## src/rtl/zero_detect_scheduler_if.sv

```systemverilog
// Channel-side and detector-side signals of the shared zero-detector scheduler.
// master = channel front-ends plus detector, slave = scheduler.
interface zero_detect_scheduler_if #(
    parameter int unsigned N_CH      = 4,
    parameter int unsigned FRAME_LEN = 8
);
    localparam int unsigned CH_W  = $clog2(N_CH);
    localparam int unsigned CNT_W = $clog2(FRAME_LEN + 1);

    logic [N_CH-1:0]           req;
    logic [N_CH*FRAME_LEN-1:0] data;
    logic [N_CH-1:0]           ack;
    logic                      det_x_in;
    logic                      det_reset;
    logic                      det_y_out;
    logic                      busy;
    logic                      done;
    logic [CH_W-1:0]           done_ch;
    logic [CNT_W-1:0]          zero_cnt;

    modport master (
        output req, data, det_y_out,
        input  ack, det_x_in, det_reset, busy, done, done_ch, zero_cnt
    );

    modport slave (
        input  req, data, det_y_out,
        output ack, det_x_in, det_reset, busy, done, done_ch, zero_cnt
    );
endinterface

```

## src/rtl/zero_detect_scheduler.sv

```systemverilog
// Round-robin scheduler sharing one Mealy zero-detector between N_CH channels:
// grants a channel, clears the detector, streams its word MSB-first and counts y_out pulses.
module zero_detect_scheduler #(
    parameter int unsigned N_CH      = 4,
    parameter int unsigned FRAME_LEN = 8
) (
    input  logic                      clock,
    input  logic                      reset,
    zero_detect_scheduler_if.slave    bus
);
    localparam int unsigned CH_W  = $clog2(N_CH);
    localparam int unsigned CNT_W = $clog2(FRAME_LEN + 1);

    localparam logic [1:0] IDLE   = 2'd0;
    localparam logic [1:0] CLEAR  = 2'd1;
    localparam logic [1:0] SHIFT  = 2'd2;
    localparam logic [1:0] REPORT = 2'd3;

    logic [1:0]           state,      state_nxt;
    logic [FRAME_LEN-1:0] shreg,      shreg_nxt;
    logic [CNT_W-1:0]     bit_idx,    bit_idx_nxt;
    logic [CNT_W-1:0]     acc,        acc_nxt;
    logic [CH_W-1:0]      rr_ptr,     rr_ptr_nxt;
    logic [CH_W-1:0]      cur_ch,     cur_ch_nxt;
    logic [N_CH-1:0]      ack_q,      ack_nxt;
    logic                 det_x_q,    det_x_nxt;
    logic                 det_rst_q,  det_rst_nxt;
    logic                 busy_q,     busy_nxt;
    logic                 done_q,     done_nxt;
    logic [CH_W-1:0]      done_ch_q,  done_ch_nxt;
    logic [CNT_W-1:0]     zero_cnt_q, zero_cnt_nxt;

    logic                 grant_vld;
    logic [CH_W-1:0]      grant_ch;
    logic [FRAME_LEN-1:0] grant_word;

    // First requester at or after rr_ptr, wrapping modulo N_CH.
    always_comb begin
        grant_vld = 1'b0;
        grant_ch  = '0;
        for (int unsigned off = 0; off < N_CH; off++) begin
            if (!grant_vld && bus.req[CH_W'((32'(rr_ptr) + off) % N_CH)]) begin
                grant_vld = 1'b1;
                grant_ch  = CH_W'((32'(rr_ptr) + off) % N_CH);
            end
        end
    end

    assign grant_word = FRAME_LEN'(bus.data >> (32'(grant_ch) * FRAME_LEN));

    always_ff @(posedge clock) begin
        if (!reset) begin
            state      <= IDLE;
            shreg      <= '0;
            bit_idx    <= '0;
            acc        <= '0;
            rr_ptr     <= '0;
            cur_ch     <= '0;
            ack_q      <= '0;
            det_x_q    <= 1'b1;
            det_rst_q  <= 1'b0;
            busy_q     <= 1'b0;
            done_q     <= 1'b0;
            done_ch_q  <= '0;
            zero_cnt_q <= '0;
        end else begin
            state      <= state_nxt;
            shreg      <= shreg_nxt;
            bit_idx    <= bit_idx_nxt;
            acc        <= acc_nxt;
            rr_ptr     <= rr_ptr_nxt;
            cur_ch     <= cur_ch_nxt;
            ack_q      <= ack_nxt;
            det_x_q    <= det_x_nxt;
            det_rst_q  <= det_rst_nxt;
            busy_q     <= busy_nxt;
            done_q     <= done_nxt;
            done_ch_q  <= done_ch_nxt;
            zero_cnt_q <= zero_cnt_nxt;
        end
    end

    // Next state and next registered outputs; ack and done are single-cycle pulses.
    always_comb begin
        state_nxt    = state;
        shreg_nxt    = shreg;
        bit_idx_nxt  = bit_idx;
        acc_nxt      = acc;
        rr_ptr_nxt   = rr_ptr;
        cur_ch_nxt   = cur_ch;
        ack_nxt      = '0;
        det_x_nxt    = det_x_q;
        det_rst_nxt  = det_rst_q;
        busy_nxt     = busy_q;
        done_nxt     = 1'b0;
        done_ch_nxt  = done_ch_q;
        zero_cnt_nxt = zero_cnt_q;

        case (state)
            IDLE: begin
                det_x_nxt   = 1'b1;
                det_rst_nxt = 1'b0;
                if (grant_vld) begin
                    shreg_nxt   = grant_word;
                    cur_ch_nxt  = grant_ch;
                    bit_idx_nxt = '0;
                    acc_nxt     = '0;
                    rr_ptr_nxt  = (grant_ch == CH_W'(N_CH - 1)) ? '0 : grant_ch + 1'b1;
                    ack_nxt     = N_CH'(1) << grant_ch;
                    busy_nxt    = 1'b1;
                    state_nxt   = CLEAR;
                end
            end
            CLEAR: begin
                det_rst_nxt = 1'b1;
                det_x_nxt   = shreg[FRAME_LEN-1];
                shreg_nxt   = {shreg[FRAME_LEN-2:0], 1'b0};
                state_nxt   = SHIFT;
            end
            SHIFT: begin
                acc_nxt = acc + CNT_W'(bus.det_y_out);
                if (bit_idx == CNT_W'(FRAME_LEN - 1)) begin
                    done_nxt     = 1'b1;
                    done_ch_nxt  = cur_ch;
                    zero_cnt_nxt = acc + CNT_W'(bus.det_y_out);
                    det_rst_nxt  = 1'b0;
                    det_x_nxt    = 1'b1;
                    state_nxt    = REPORT;
                end else begin
                    det_x_nxt   = shreg[FRAME_LEN-1];
                    shreg_nxt   = {shreg[FRAME_LEN-2:0], 1'b0};
                    bit_idx_nxt = bit_idx + 1'b1;
                end
            end
            REPORT: begin
                busy_nxt  = 1'b0;
                state_nxt = IDLE;
            end
            default: state_nxt = IDLE;
        endcase
    end

    assign bus.ack       = ack_q;
    assign bus.det_x_in  = det_x_q;
    assign bus.det_reset = det_rst_q;
    assign bus.busy      = busy_q;
    assign bus.done      = done_q;
    assign bus.done_ch   = done_ch_q;
    assign bus.zero_cnt  = zero_cnt_q;
endmodule
```

## src/flat_wrapper.sv

```systemverilog
// flat-port wrapper written by rule: the top's interface ports become plain ports
module zero_detect_scheduler_flat 
#(
    parameter int unsigned N_CH      = 4,
    parameter int unsigned FRAME_LEN = 8
)
  (clock, reset, bus_req, bus_data, bus_det_y_out, bus_ack, bus_det_x_in, bus_det_reset, bus_busy, bus_done, bus_done_ch, bus_zero_cnt);
  zero_detect_scheduler_if #(.N_CH(N_CH), .FRAME_LEN(FRAME_LEN)) bus_i ();
  input  logic clock;
  input  logic reset;
  input wire logic [$bits(bus_i.req)-1:0] bus_req;
  input wire logic [$bits(bus_i.data)-1:0] bus_data;
  input wire logic [$bits(bus_i.det_y_out)-1:0] bus_det_y_out;
  output wire logic [$bits(bus_i.ack)-1:0] bus_ack;
  output wire logic [$bits(bus_i.det_x_in)-1:0] bus_det_x_in;
  output wire logic [$bits(bus_i.det_reset)-1:0] bus_det_reset;
  output wire logic [$bits(bus_i.busy)-1:0] bus_busy;
  output wire logic [$bits(bus_i.done)-1:0] bus_done;
  output wire logic [$bits(bus_i.done_ch)-1:0] bus_done_ch;
  output wire logic [$bits(bus_i.zero_cnt)-1:0] bus_zero_cnt;
  assign bus_i.req = bus_req;
  assign bus_i.data = bus_data;
  assign bus_i.det_y_out = bus_det_y_out;
  assign bus_ack = bus_i.ack;
  assign bus_det_x_in = bus_i.det_x_in;
  assign bus_det_reset = bus_i.det_reset;
  assign bus_busy = bus_i.busy;
  assign bus_done = bus_i.done;
  assign bus_done_ch = bus_i.done_ch;
  assign bus_zero_cnt = bus_i.zero_cnt;
  zero_detect_scheduler #(.N_CH(N_CH), .FRAME_LEN(FRAME_LEN)) u_core (.clock(clock), .reset(reset), .bus(bus_i));
endmodule
```

## config.mk

```make
export PLATFORM = ihp-sg13g2
export DESIGN_NAME = zero_detect_scheduler_flat
export DESIGN_NICKNAME = d
export VERILOG_FILES = /design/src/rtl/zero_detect_scheduler_if.sv /design/src/rtl/zero_detect_scheduler.sv /design/src/flat_wrapper.sv
export SDC_FILE = /design/constraint.sdc
export NUM_CORES = 1
export LEC_CHECK = 0
export BUFFER_PORTS_ARGS = -buffer_cell sg13g2_buf_2
export CAP_MARGIN = 10
export CORE_UTILIZATION = 25
export CTS_CLUSTER_DIAMETER = 100
export DETAILED_ROUTE_END_ITERATION = 10
export GPL_TIMING_DRIVEN = 1
export PLACE_DENSITY = 0.46
export SLEW_MARGIN = 20
export SYNTH_ARGS = -nofsm -noshare
export SYNTH_HDL_FRONTEND = slang
export SYNTH_SLANG_ARGS = --single-unit
```

## constraint.sdc

```tcl
create_clock -name clock -period 1.3 [get_ports clock]
set_input_delay 0.13 -clock clock [delete_from_list [all_inputs] [get_ports clock]]
set_output_delay 0.13 -clock clock [all_outputs]
set_load 0.005 [all_outputs]
```

### Word-level counts from Yosys, hierarchy flattened

Index checks and enable logic that the tools add are counted.

* add/sub/neg operators: 6
* $lt $le $gt $ge: 4
* equal/unequal tests: 8
* shift operators: 2
* multiplexer cells: 34
* reduce and logical (&&, ||, !) cells: 20

Operators with widths (number)
* 32-bit by 5-bit right shift with 8-bit output: 1
* 8-bit one-hot mux with 3 select lines: 1
* 8-bit 2-to-1 mux: 2
* 4-bit one-hot mux with 2 select lines: 2
* 2-bit 2-to-1 mux: 7
* 2-bit AND reduction: 7
* 2-bit by 3-bit less-than comparator with 1-bit output (second input constant): 4
* 1-bit 2-to-1 mux: 12
* 3-bit AND reduction: 3
* 1-bit binary-select mux with 2-bit select: 4
* 4-bit 2-to-1 mux: 2
* 2-bit one-hot mux with 4 select lines: 1
* 2-bit == test (second input constant): 3
* 1-bit one-hot mux with 3 select lines: 2
* 2-bit by 1-bit adder with 2-bit output (second input constant): 2
* 2-bit adder (second input constant): 2
* 4-bit by 1-bit adder with 4-bit output: 1
* 4-bit by 1-bit adder with 4-bit output (second input constant): 1
* 4-bit by 3-bit == test with 1-bit output (second input constant): 1
* 2-bit by 1-bit inequality test with 1-bit output (second input constant): 2
* 2-bit nonzero test: 2
* 1-bit by 2-bit left shift with 4-bit output (first input constant): 1
* 1-bit logical AND: 3
* 1-bit logical NOT: 3
* other kinds (5): 5

* register bits: 36
* bits of input ports: 39
* output and inout bits: 14
* word-level logic and storage cells: 87

### Logic depth before layout (Yosys ltp)

Gate-level depths: netlist of run 1.

* word-level depth: 15
* depth in mapped cells: 7
* depth with buffers taken out: 5

### Least setup slack after synthesis of run 1

No wires, ideal clock.

* kind: register to register
* from: register u_core.rr_ptr[1]
* to: register u_core.shreg[1]
* library setup time: 0.124 ns
* arrival time: 0.998 ns
* data required time: 1.176 ns
* path slack: 0.178 ns
* cell stages (with the launch flop): 8
* buffers on the path: 2
* clock period less this slack: 1.122 ns
* cell sequence: dfrbpq_1 -> nand2_1 -> a221oi_1 -> buf_2 -> buf_1 -> nand3b_1 -> a21oi_1 -> or4_1

* cells in the longest elaborated chain, start to end: 15
* elaborated cells on any way between the ends: 30
* classes of those cells: 3 x add/sub; 1 x eq/ne; 1 x shift; 18 x mux; 7 x reduce/logical

RTL lines
* from (decl): RTL line zero_detect_scheduler.sv:23 `logic [CH_W-1:0] rr_ptr, rr_ptr_nxt;`
* from (signal assigned): RTL line zero_detect_scheduler.sv:71 `rr_ptr <= rr_ptr_nxt;`
* branches (longest 15 deep; another with 2-bit by 1-bit adder with 2-bit output)
* to (signal assigned): RTL line zero_detect_scheduler.sv:68 `shreg <= shreg_nxt;`
* to (decl): RTL line zero_detect_scheduler.sv:20 `logic [FRAME_LEN-1:0] shreg, shreg_nxt;`

Parallel ways; which one is timed is not known. The select of a mux whose other input is x is not followed.
A chain may end at the register's enable or synchronous reset.

### Worst setup path in the final report of run 1

* from: register u_core.rr_ptr[0]
* to: register u_core.shreg[5]

Same word-level chain as after synthesis.

==> metrics.md, run 1 <==
| Metric | Value |
|---|---|
| Detailed-route DRC error count | 0 |
| Initial antenna violation count | 0 |
| Post-route setup slack | approximately 0.078 ns |
| Worst reg2reg setup slack | just under 0.08 ns |
| Post-synth top cells | dfrbpq_1 (36), o21ai_1 (29), nor2_1 (26) |
| Vias | around 2100 |
| Fmax | 818.6 MHz |
| Synth Warn # | 1 |
| Top-area cell type share of the netlist area | 44.36% |
| Final core occ | about a third |
| CP required | 1.40 ns |
| TritonCTS buffer count | 9 |
| Unrepaired setup endpoints after global routing | false |
| Drt initial violations | around 150 |
| Leak | about 0.65 uW |
| Fin Hold WS | between 0.1 and 0.15 ns |
| Seq cells post-synth | 36 |
| # rows | 32 |
| Post-Syn Instances | 263 |
| Status | finished, final reports clean |
| # placed instances | 369 |
| First-pass GRT wire length | around 14000 um |
| Final Critical Period | between 1 and 1.5 ns |
| Hold Violations, Final | 0 |
| Max Cap Viol | 0 |
| Critical path data arrival time | about 1.3 ns |
| RD Place Congestion | around 0.5 |
| Diode count | 0 |
| Worst-path clk slew | approximately 0.04 ns |
| Routed Antenna Nets | 0 |
| Die height | approximately 160 um |
| Least-Margin Pin Slew | 0.3152 ns |
| Final net count | about 420 |
| CTS HTree Levels | 3 |
| Area Growth Syn to Fin | 27.75% |
| Worst setup EP type | flop |
| Predominant post-synthesis flop cell | dfrbpq_1 |
| Relative slew slack | 87.43% |
| Skew-Pair Late Insertion Delay | approximately 0.23 ns |
| Tap cells | 0 |
| Number of global-route vias before repair | 2280 |
| Final Skew | approximately 0.010 ns |
| Critical-path cell list | inv_1 -> a221oi_1 -> buf_8 -> buf_8 -> buf_8 -> nand3b_1 -> a21oi_2 -> or4_1 |
| TritonCTS clock tree | built |
| Critical path type | flop to flop |
| Vias per cell | 5.417 |
| Number of fillers in the final layout | approximately 1100 |
| Final setup fails | 0 |
| Clock sink total | 36 |
| Slowest CP cell | dfrbpq_2 |
| Final std cells w/o fill | 384 |
| Most common cell in the netlist | dfrbpq_1 |
| Worst VDD drop | around 9000 uV |
| Slew Limit Fails | 0 |
| Sequential area share after synthesis | between 40% and 50% |
| Share of cells above drive strength 1 | 21.09% |
| Grt ovf | 0 |
| Hpwl dp | 6888 um |
| Overall Power | 2760 uW |
| Initial core utilization | a little over a quarter |
| Yosys cell types | 32 |
| Worst-case clock buffer depth | 2 |
| Synthesized area | between 3000 and 4000 um2 |
| Yosys top cell by area | dfrbpq_1 |
| Tot GR Track Use | 4.810% |
| 1st-pass router iterations | 4 |
| Total routed wirelength | approximately 8600 um |
| Chip Width | roughly 160 um |
| Final period utilization | approximately 94% |
| Largest cells by area after synthesis | dfrbpq_1 (44%), o21ai_1 (6.6%), nand3b_1 (5.8%), a21oi_1 (5.7%), nor2_1 (4.7%) |
| Mapped Avg Cell Area | around 15 um2 |
| Boundary Pins | 53 |
| Die ar. | ~26000 um2 |
| CP max FO | 8 |
| Hold Crit Class | input port to flop |
| Max incr delay on CP | between 0.2 and 0.25 ns |
| Power per cell area | approximately 540 nW/um2 |
| Max-fanout violation count | 0 |
| Wire length per cell | around 22 um |
| Crit-path most repeated cell | buf_8 |
| Buffers on Ports | 52 |
| Pin count of the biggest net entering global routing | 9 |
| Root buffer cell | buf_4 |
| Setup WS pre-CTS | -0.01249 ns |
| CP Launch Type | flop |
| CORE AREA | 15210 um2 |
power by group:
| group | switching [uW] | internal [uW] |
|---|---|---|
| sequential | 40.9 | 1630 |
| combinational | 287 | 262 |
| clock | 273 | 263 |
| total | 601 | 2160 |
state kept, by name, indices dropped and copies added (netlist names):
signal / cells
u_core.bus.det_reset: 1
u_core.shreg: 8
u_core.bus.ack: 4
u_core.bus.det_x_in: 1
u_core.rr_ptr: 2
u_core.acc: 4
u_core.bus.done_ch: 2
u_core.bus.busy: 1
u_core.bus.zero_cnt: 4
u_core.bit_idx: 4
u_core.bus.done: 1
u_core.cur_ch: 2
u_core.state: 2
timing repair:
action | 4_1_cts | 5_1_grt
gates resized for setup | 0 | 5
endpoints found under the hold margin | 0 | 0
setup endpoints to repair | 0 | 6
setup buffers | 0 | 2
hold buffers | 0 | 0
stage by stage:
stage	setup TNS, ns	cell area [um2]
global placement	-0.01100	4899
detailed placement	-0.01249	4899
finish	0	5079
floorplan	0	4229
CTS	0	5051
global route	0	5079
worst max-delay path: cells and delay by family, from the launching register on:
family	cells	cell delay, ns
AOI/OAI and AO/OA	2	0.27
DFF	1	0.21
buffers and inverters	4	0.34
and+or+nand+nor	2	0.29
worst paths after layout:
kind	end	start	cells past startpoint
setup / recovery	u_core.shreg[5]$_SDFFE_PN0P_	u_core.rr_ptr[0]$_SDFFE_PN0P_	8
hold / removal	u_core.bus.det_x_in$_SDFFE_PN1P_	reset	2
setup reg to reg	u_core.shreg[5]$_SDFFE_PN0P_	u_core.rr_ptr[0]$_SDFFE_PN0P_	8
hold reg to reg	u_core.bit_idx[3]$_SDFFE_PN0P_	u_core.bit_idx[3]$_SDFFE_PN0P_	2
kinds of logic (layout without fill, tap and decap cells):
kind of cell | count (synthesis) | after routing | share of synthesized area, %
AO/OA/AOI/OAI | 71 | 71 | 18.03
XOR/XNOR | 3 | 3 | 1.095
buffers and inverters | 27 | 113 | 5.568
flip-flops | 36 | 36 | 44.36
multiplexers | 1 | 1 | 0.4564
other | 1 | 36 | 0.1826
AND/OR/NAND/NOR | 124 | 124 | 30.31
metal layers:
layer	track usage [%]	wire (um)	vias to the layer above
Metal5	0	0	-
Metal4	0	173	0
Metal3	7.989	3960	22
Metal2	11.65	4448	895
Metal1	-	-	1163
layout make-up:
class                           instances  area [um2]  share of cell area, %
Multi-Input combinational cell        199        1989                  39.16
Sequential cell                        36        1767                  34.80
Timing Repair Buffer                   92       865.5                  17.04
Tie cell                               36       261.3                  5.145
Clock buffer                            9       130.6                  2.572
Inverter                                8       43.55                 0.8574
Clock inverter                          4       21.77                 0.4287
cell usage in the layout (no fill, tap or decap), drive strengths merged, types with 6 or more instances in the layout:
cell type    n
and3         9
a21oi       26
and2         6
nand2       21
dfrbpq      36
nor2        26
nor3         6
nor2b        8
inv         12
nand3b      18
tiehi       36
a221oi       9
o21ai       29
nand2b      11
or4          7
buf        101
(Power assumes the default switching activity.)
==> run 2: changes to the inputs <==
- ABC_AREA: unset -> 1
- PLACE_DENSITY: 0.46 -> 0.47
==> metrics.md, run 2 <==
| Metric | Value |
|---|---|
| # rows | 32 (unchanged) |
| CORE AREA | 14980 um2 (-1.5%) |
| Clock power frac | 12.0% (-7.4 points) |
| Synthesized area | 3857 um2 (-3.0%) |
| Final period utilization | 106.4% (+12 points) |
| Final Critical Period | 1.384 ns (+0.1621 ns) |
| Crit-path most repeated cell | buf_1 |
| Sequential area share after synthesis | 45.72% (+1.4 points) |
| Most common cell after layout, fill and taps aside | buf_2 |
| Seq cells post-synth | 36 (unchanged) |
| CP max FO | 8 (unchanged) |
| Vias | 2106 (+1.3%) |
| Worst-path clk slew | 0.04 ns (about the same) |
| Leak | 0.6245 uW (-3.3%) |
| Predominant post-synthesis flop cell | dfrbpq_1 |
| Skew-Pair Late Insertion Delay | 0.23 ns (about the same) |
| Root buffer cell | buf_4 |
| Mapped Avg Cell Area | 14.39 um2 (-4.8%) |
| Synth Warn # | 1 (unchanged) |
| Max reg flops | 8 (unchanged) |
| Post-synth top cells | nand3_1 (38), dfrbpq_1 (36), nand2_1 (34) |
| 1st-pass router iterations | 4 (unchanged) |
| P_int | 3035 uW (+41%) |
| Initial antenna violation count | 0 (unchanged) |
| Clock sink total | 36 (unchanged) |
| First-pass GRT wire length | 13580 um (-3.3%) |
| Post-route setup slack | -0.08381 ns (-0.1621 ns) |
| Top-area cell type share of the netlist area | 45.72% (+1.4 points) |
| CP Launch Type | flop |
| Chip Width | 159.2 um (-1.2%) |
| Worst setup EP type | flop |
| Failing checks | setup timing |
| Sequential power share | 42.1% (-19 points) |
| CTS HTree Levels | 3 (unchanged) |
| Worst-case clock buffer depth | 2 (unchanged) |
| TritonCTS clock tree | built |
| Diode count | 0 (unchanged) |
| Setup WS pre-CTS | -0.1200 ns (-0.1075 ns) |
| Hold path depth | 3 (+1) |
| Pin count of the biggest net entering global routing | 9 (unchanged) |
| Largest cells by area after synthesis | dfrbpq_1 (46%), nand3_1 (8.9%), a21oi_1 (7.5%), nand2_1 (6.4%), nand2_2 (5.6%) |
| Max Cap Viol | 0 (unchanged) |
| Initial core utilization | 25.75% (-0.38 points) |
| Wire length per cell | 20.26 um (-9.4%) |
| Net Sw Power | 1398 uW (+130%) |
| Setup TNS | -0.9896 ns (-0.9896 ns) |
| CP required | 1.41 ns (about the same) |
| Commonest cells after routing, fill and taps aside | buf_2 (57), buf_1 (43), nand3_1 (38) |
| Least-Margin Pin Slew | 0.1893 ns (-0.1259 ns) |
| Critical path type | flop to flop |
| Final Skew | 0.004649 ns (-0.005543 ns) |
| Buffers on Ports | 52 (unchanged) |
| Final core occ | 35.36% (+2.0 points) |
| Worst VDD drop | 13040 uV (+49%) |
| Max incr delay on CP | 0.19 ns (-0.02 ns) |
| Number of global-route vias before repair | 2197 (-3.6%) |
| Final setup fails | 16 (+16) |
| Yosys cell types | 27 (-16%) |
| Sw Ratio | 31.53% (+9.8 points) |
| Relative slew slack | 92.45% (+5.0 points) |
| Critical path data arrival time | 1.49 ns (+0.17 ns) |
| Grt ovf | 0 (unchanged) |
| Final net count | 455 (+8.1%) |
| Yosys top cell by area | dfrbpq_1 |
| Tap cells | 0 (unchanged) |
| Critical-path cell list | buf_8 -> inv_8 -> nand2_2 -> nand2_2 -> buf_1 -> buf_1 -> buf_1 -> buf_1 -> nor3_1 -> nor2_2 -> inv_4 -> buf_1 -> nand3_1 -> nand3_1 -> a21oi_1 |
| Number of fillers in the final layout | 1025 (-2.6%) |
| Total routed wirelength | 8467 um (-1.4%) |
| Power per cell area | 837.1 nW/um2 (+54%) |
| Drt initial violations | 81 (-44%) |
| Share of cells above drive strength 1 | 33.97% (+13 points) |
| Boundary Pins | 53 (unchanged) |
| Slew Limit Fails | 0 (unchanged) |
| Most common cell in the netlist | nand3_1 |
| Final std cells w/o fill | 418 (+8.9%) |
| Largest register by flop count | u_core.shreg |
| Die ar. | 25350 um2 (-2.3%) |
| Status | finished with violations |
| Die height | 159.2 um (-1.2%) |
| # placed instances | 386 (+4.6%) |
| Max-fanout violation count | 0 (unchanged) |
| TritonCTS buffer count | 9 (unchanged) |
| Hold Violations, Final | 0 (unchanged) |
| Vias per cell | 5.038 (-7.0%) |
| Fmax | 722.6 MHz (-12%) |
| Hold Crit Class | input port to flop |
| FF-to-FF path depth | 15 (+7) |
| Unrepaired setup endpoints after global routing | true |
| Gate power share | 45.9% (+26 points) |
| Slowest CP cell | dfrbpq_1 |
| Post-Syn Instances | 268 (+1.9%) |
| RD Place Congestion | 0.5402 (+7.9%) |
| Hpwl dp | 6812 um (-1.1%) |
| Area Growth Syn to Fin | 37.30% |
| Tot GR Track Use | 4.702% (-0.11 points) |
| Overall Power | 4434 uW (+61%) |
| Detailed-route DRC error count | 0 (unchanged) |
| Routed Antenna Nets | 0 (unchanged) |
[run 2: changes by cell type in the layout (fill, tap and decap cells not counted), sizes merged, moves of 6 or more]
cell	change
a21oi	+7
a221oi	-9
and2	-6
and3	-9
buf	+19
inv	+18
nand2	+33
nand2b	-9
nand3	+36
nand3b	-18
o21ai	-9
or4	-7
[run 2: repair_timing]
item / in CTS / in global routing
setup endpoints to repair: 14 / 22
setup buffers: 6 / 13
hold buffers: 0 / 0
pin swaps: 7 / 9
resized for setup: 7 / 26
[run 2: layer usage]
metal   vias to the layer above  track usage (%)  wire length [um]  share of wire (%)
Metal4                        0                0               118                1.4
Metal5                        -                0                 0                  0
Metal2                      911            12.06              4650                 55
Metal1                     1175                -                 -                  -
Metal3                       20            7.307              3698                 44
[run 2: power by group through the flow]
| stage | combinational, uW | clock (uW) | sequential (uW) |
|---|---|---|---|
| global placement | 1690 | 0 | 1890 |
| global route | 2290 | 613 | 1880 |
| detailed placement | 1690 | 0 | 1890 |
| CTS | 1830 | 558 | 1870 |
| floorplan | 1110 | 0 | 1880 |
| finish | 2030 | 531 | 1870 |
[run 2: area by class of cell]
cell class	count	area, um2	area share, %
Clock buffer	9	130.6	2.467
Clock inverter	4	21.77	0.4111
Inverter	26	170.6	3.220
Multi-Input combinational cell	196	1887	35.63
Sequential cell	36	1764	33.30
Tie cell	36	261.3	4.933
Timing Repair Buffer	111	1061	20.04
[run 2: logic make-up after synthesis]
| kind of cell | synth area share (%) |
|---|---|
| flip-flops | 45.72 |
| AND/OR/NAND/NOR | 31.19 |
| XOR/XNOR | 2.258 |
| other | 0.1881 |
| buffers and inverters | 7.761 |
| AO/OA/AOI/OAI | 12.89 |
[run 2: path summary, 6_finish.rpt]
path,start,endpoint,slack [ns]
hold / removal,bus_data[8],u_core.shreg[0]$_SDFFE_PN0P_,0.10
setup reg to reg,u_core.rr_ptr[0]$_SDFFE_PN0P_,u_core.shreg[2]$_SDFFE_PN0P_,-0.08
hold reg to reg,u_core.bus.zero_cnt[0]$_SDFFE_PN0P_,u_core.bus.zero_cnt[0]$_SDFFE_PN0P_,0.29
setup / recovery,u_core.rr_ptr[0]$_SDFFE_PN0P_,u_core.shreg[2]$_SDFFE_PN0P_,-0.08
[run 2: worst max-delay path: cells and delay by family, from the launching register on]
| kind | cells | cell delay (ns) |
|---|---|---|
| buf+inv | 8 | 0.56 |
| compound gates | 1 | 0.06 |
| flops | 1 | 0.19 |
| simple gates | 6 | 0.46 |
[run 2: through the flow]
stage	area, um2	hold slack (ns)
3_5_place_dp	4830	0.2772
4_1_cts	5068	0.08618
3_3_place_gp	4830	0.2762
6_report	5296	0.1001
5_1_grt	5296	0.07617
2_1_floorplan	4111	0.2453
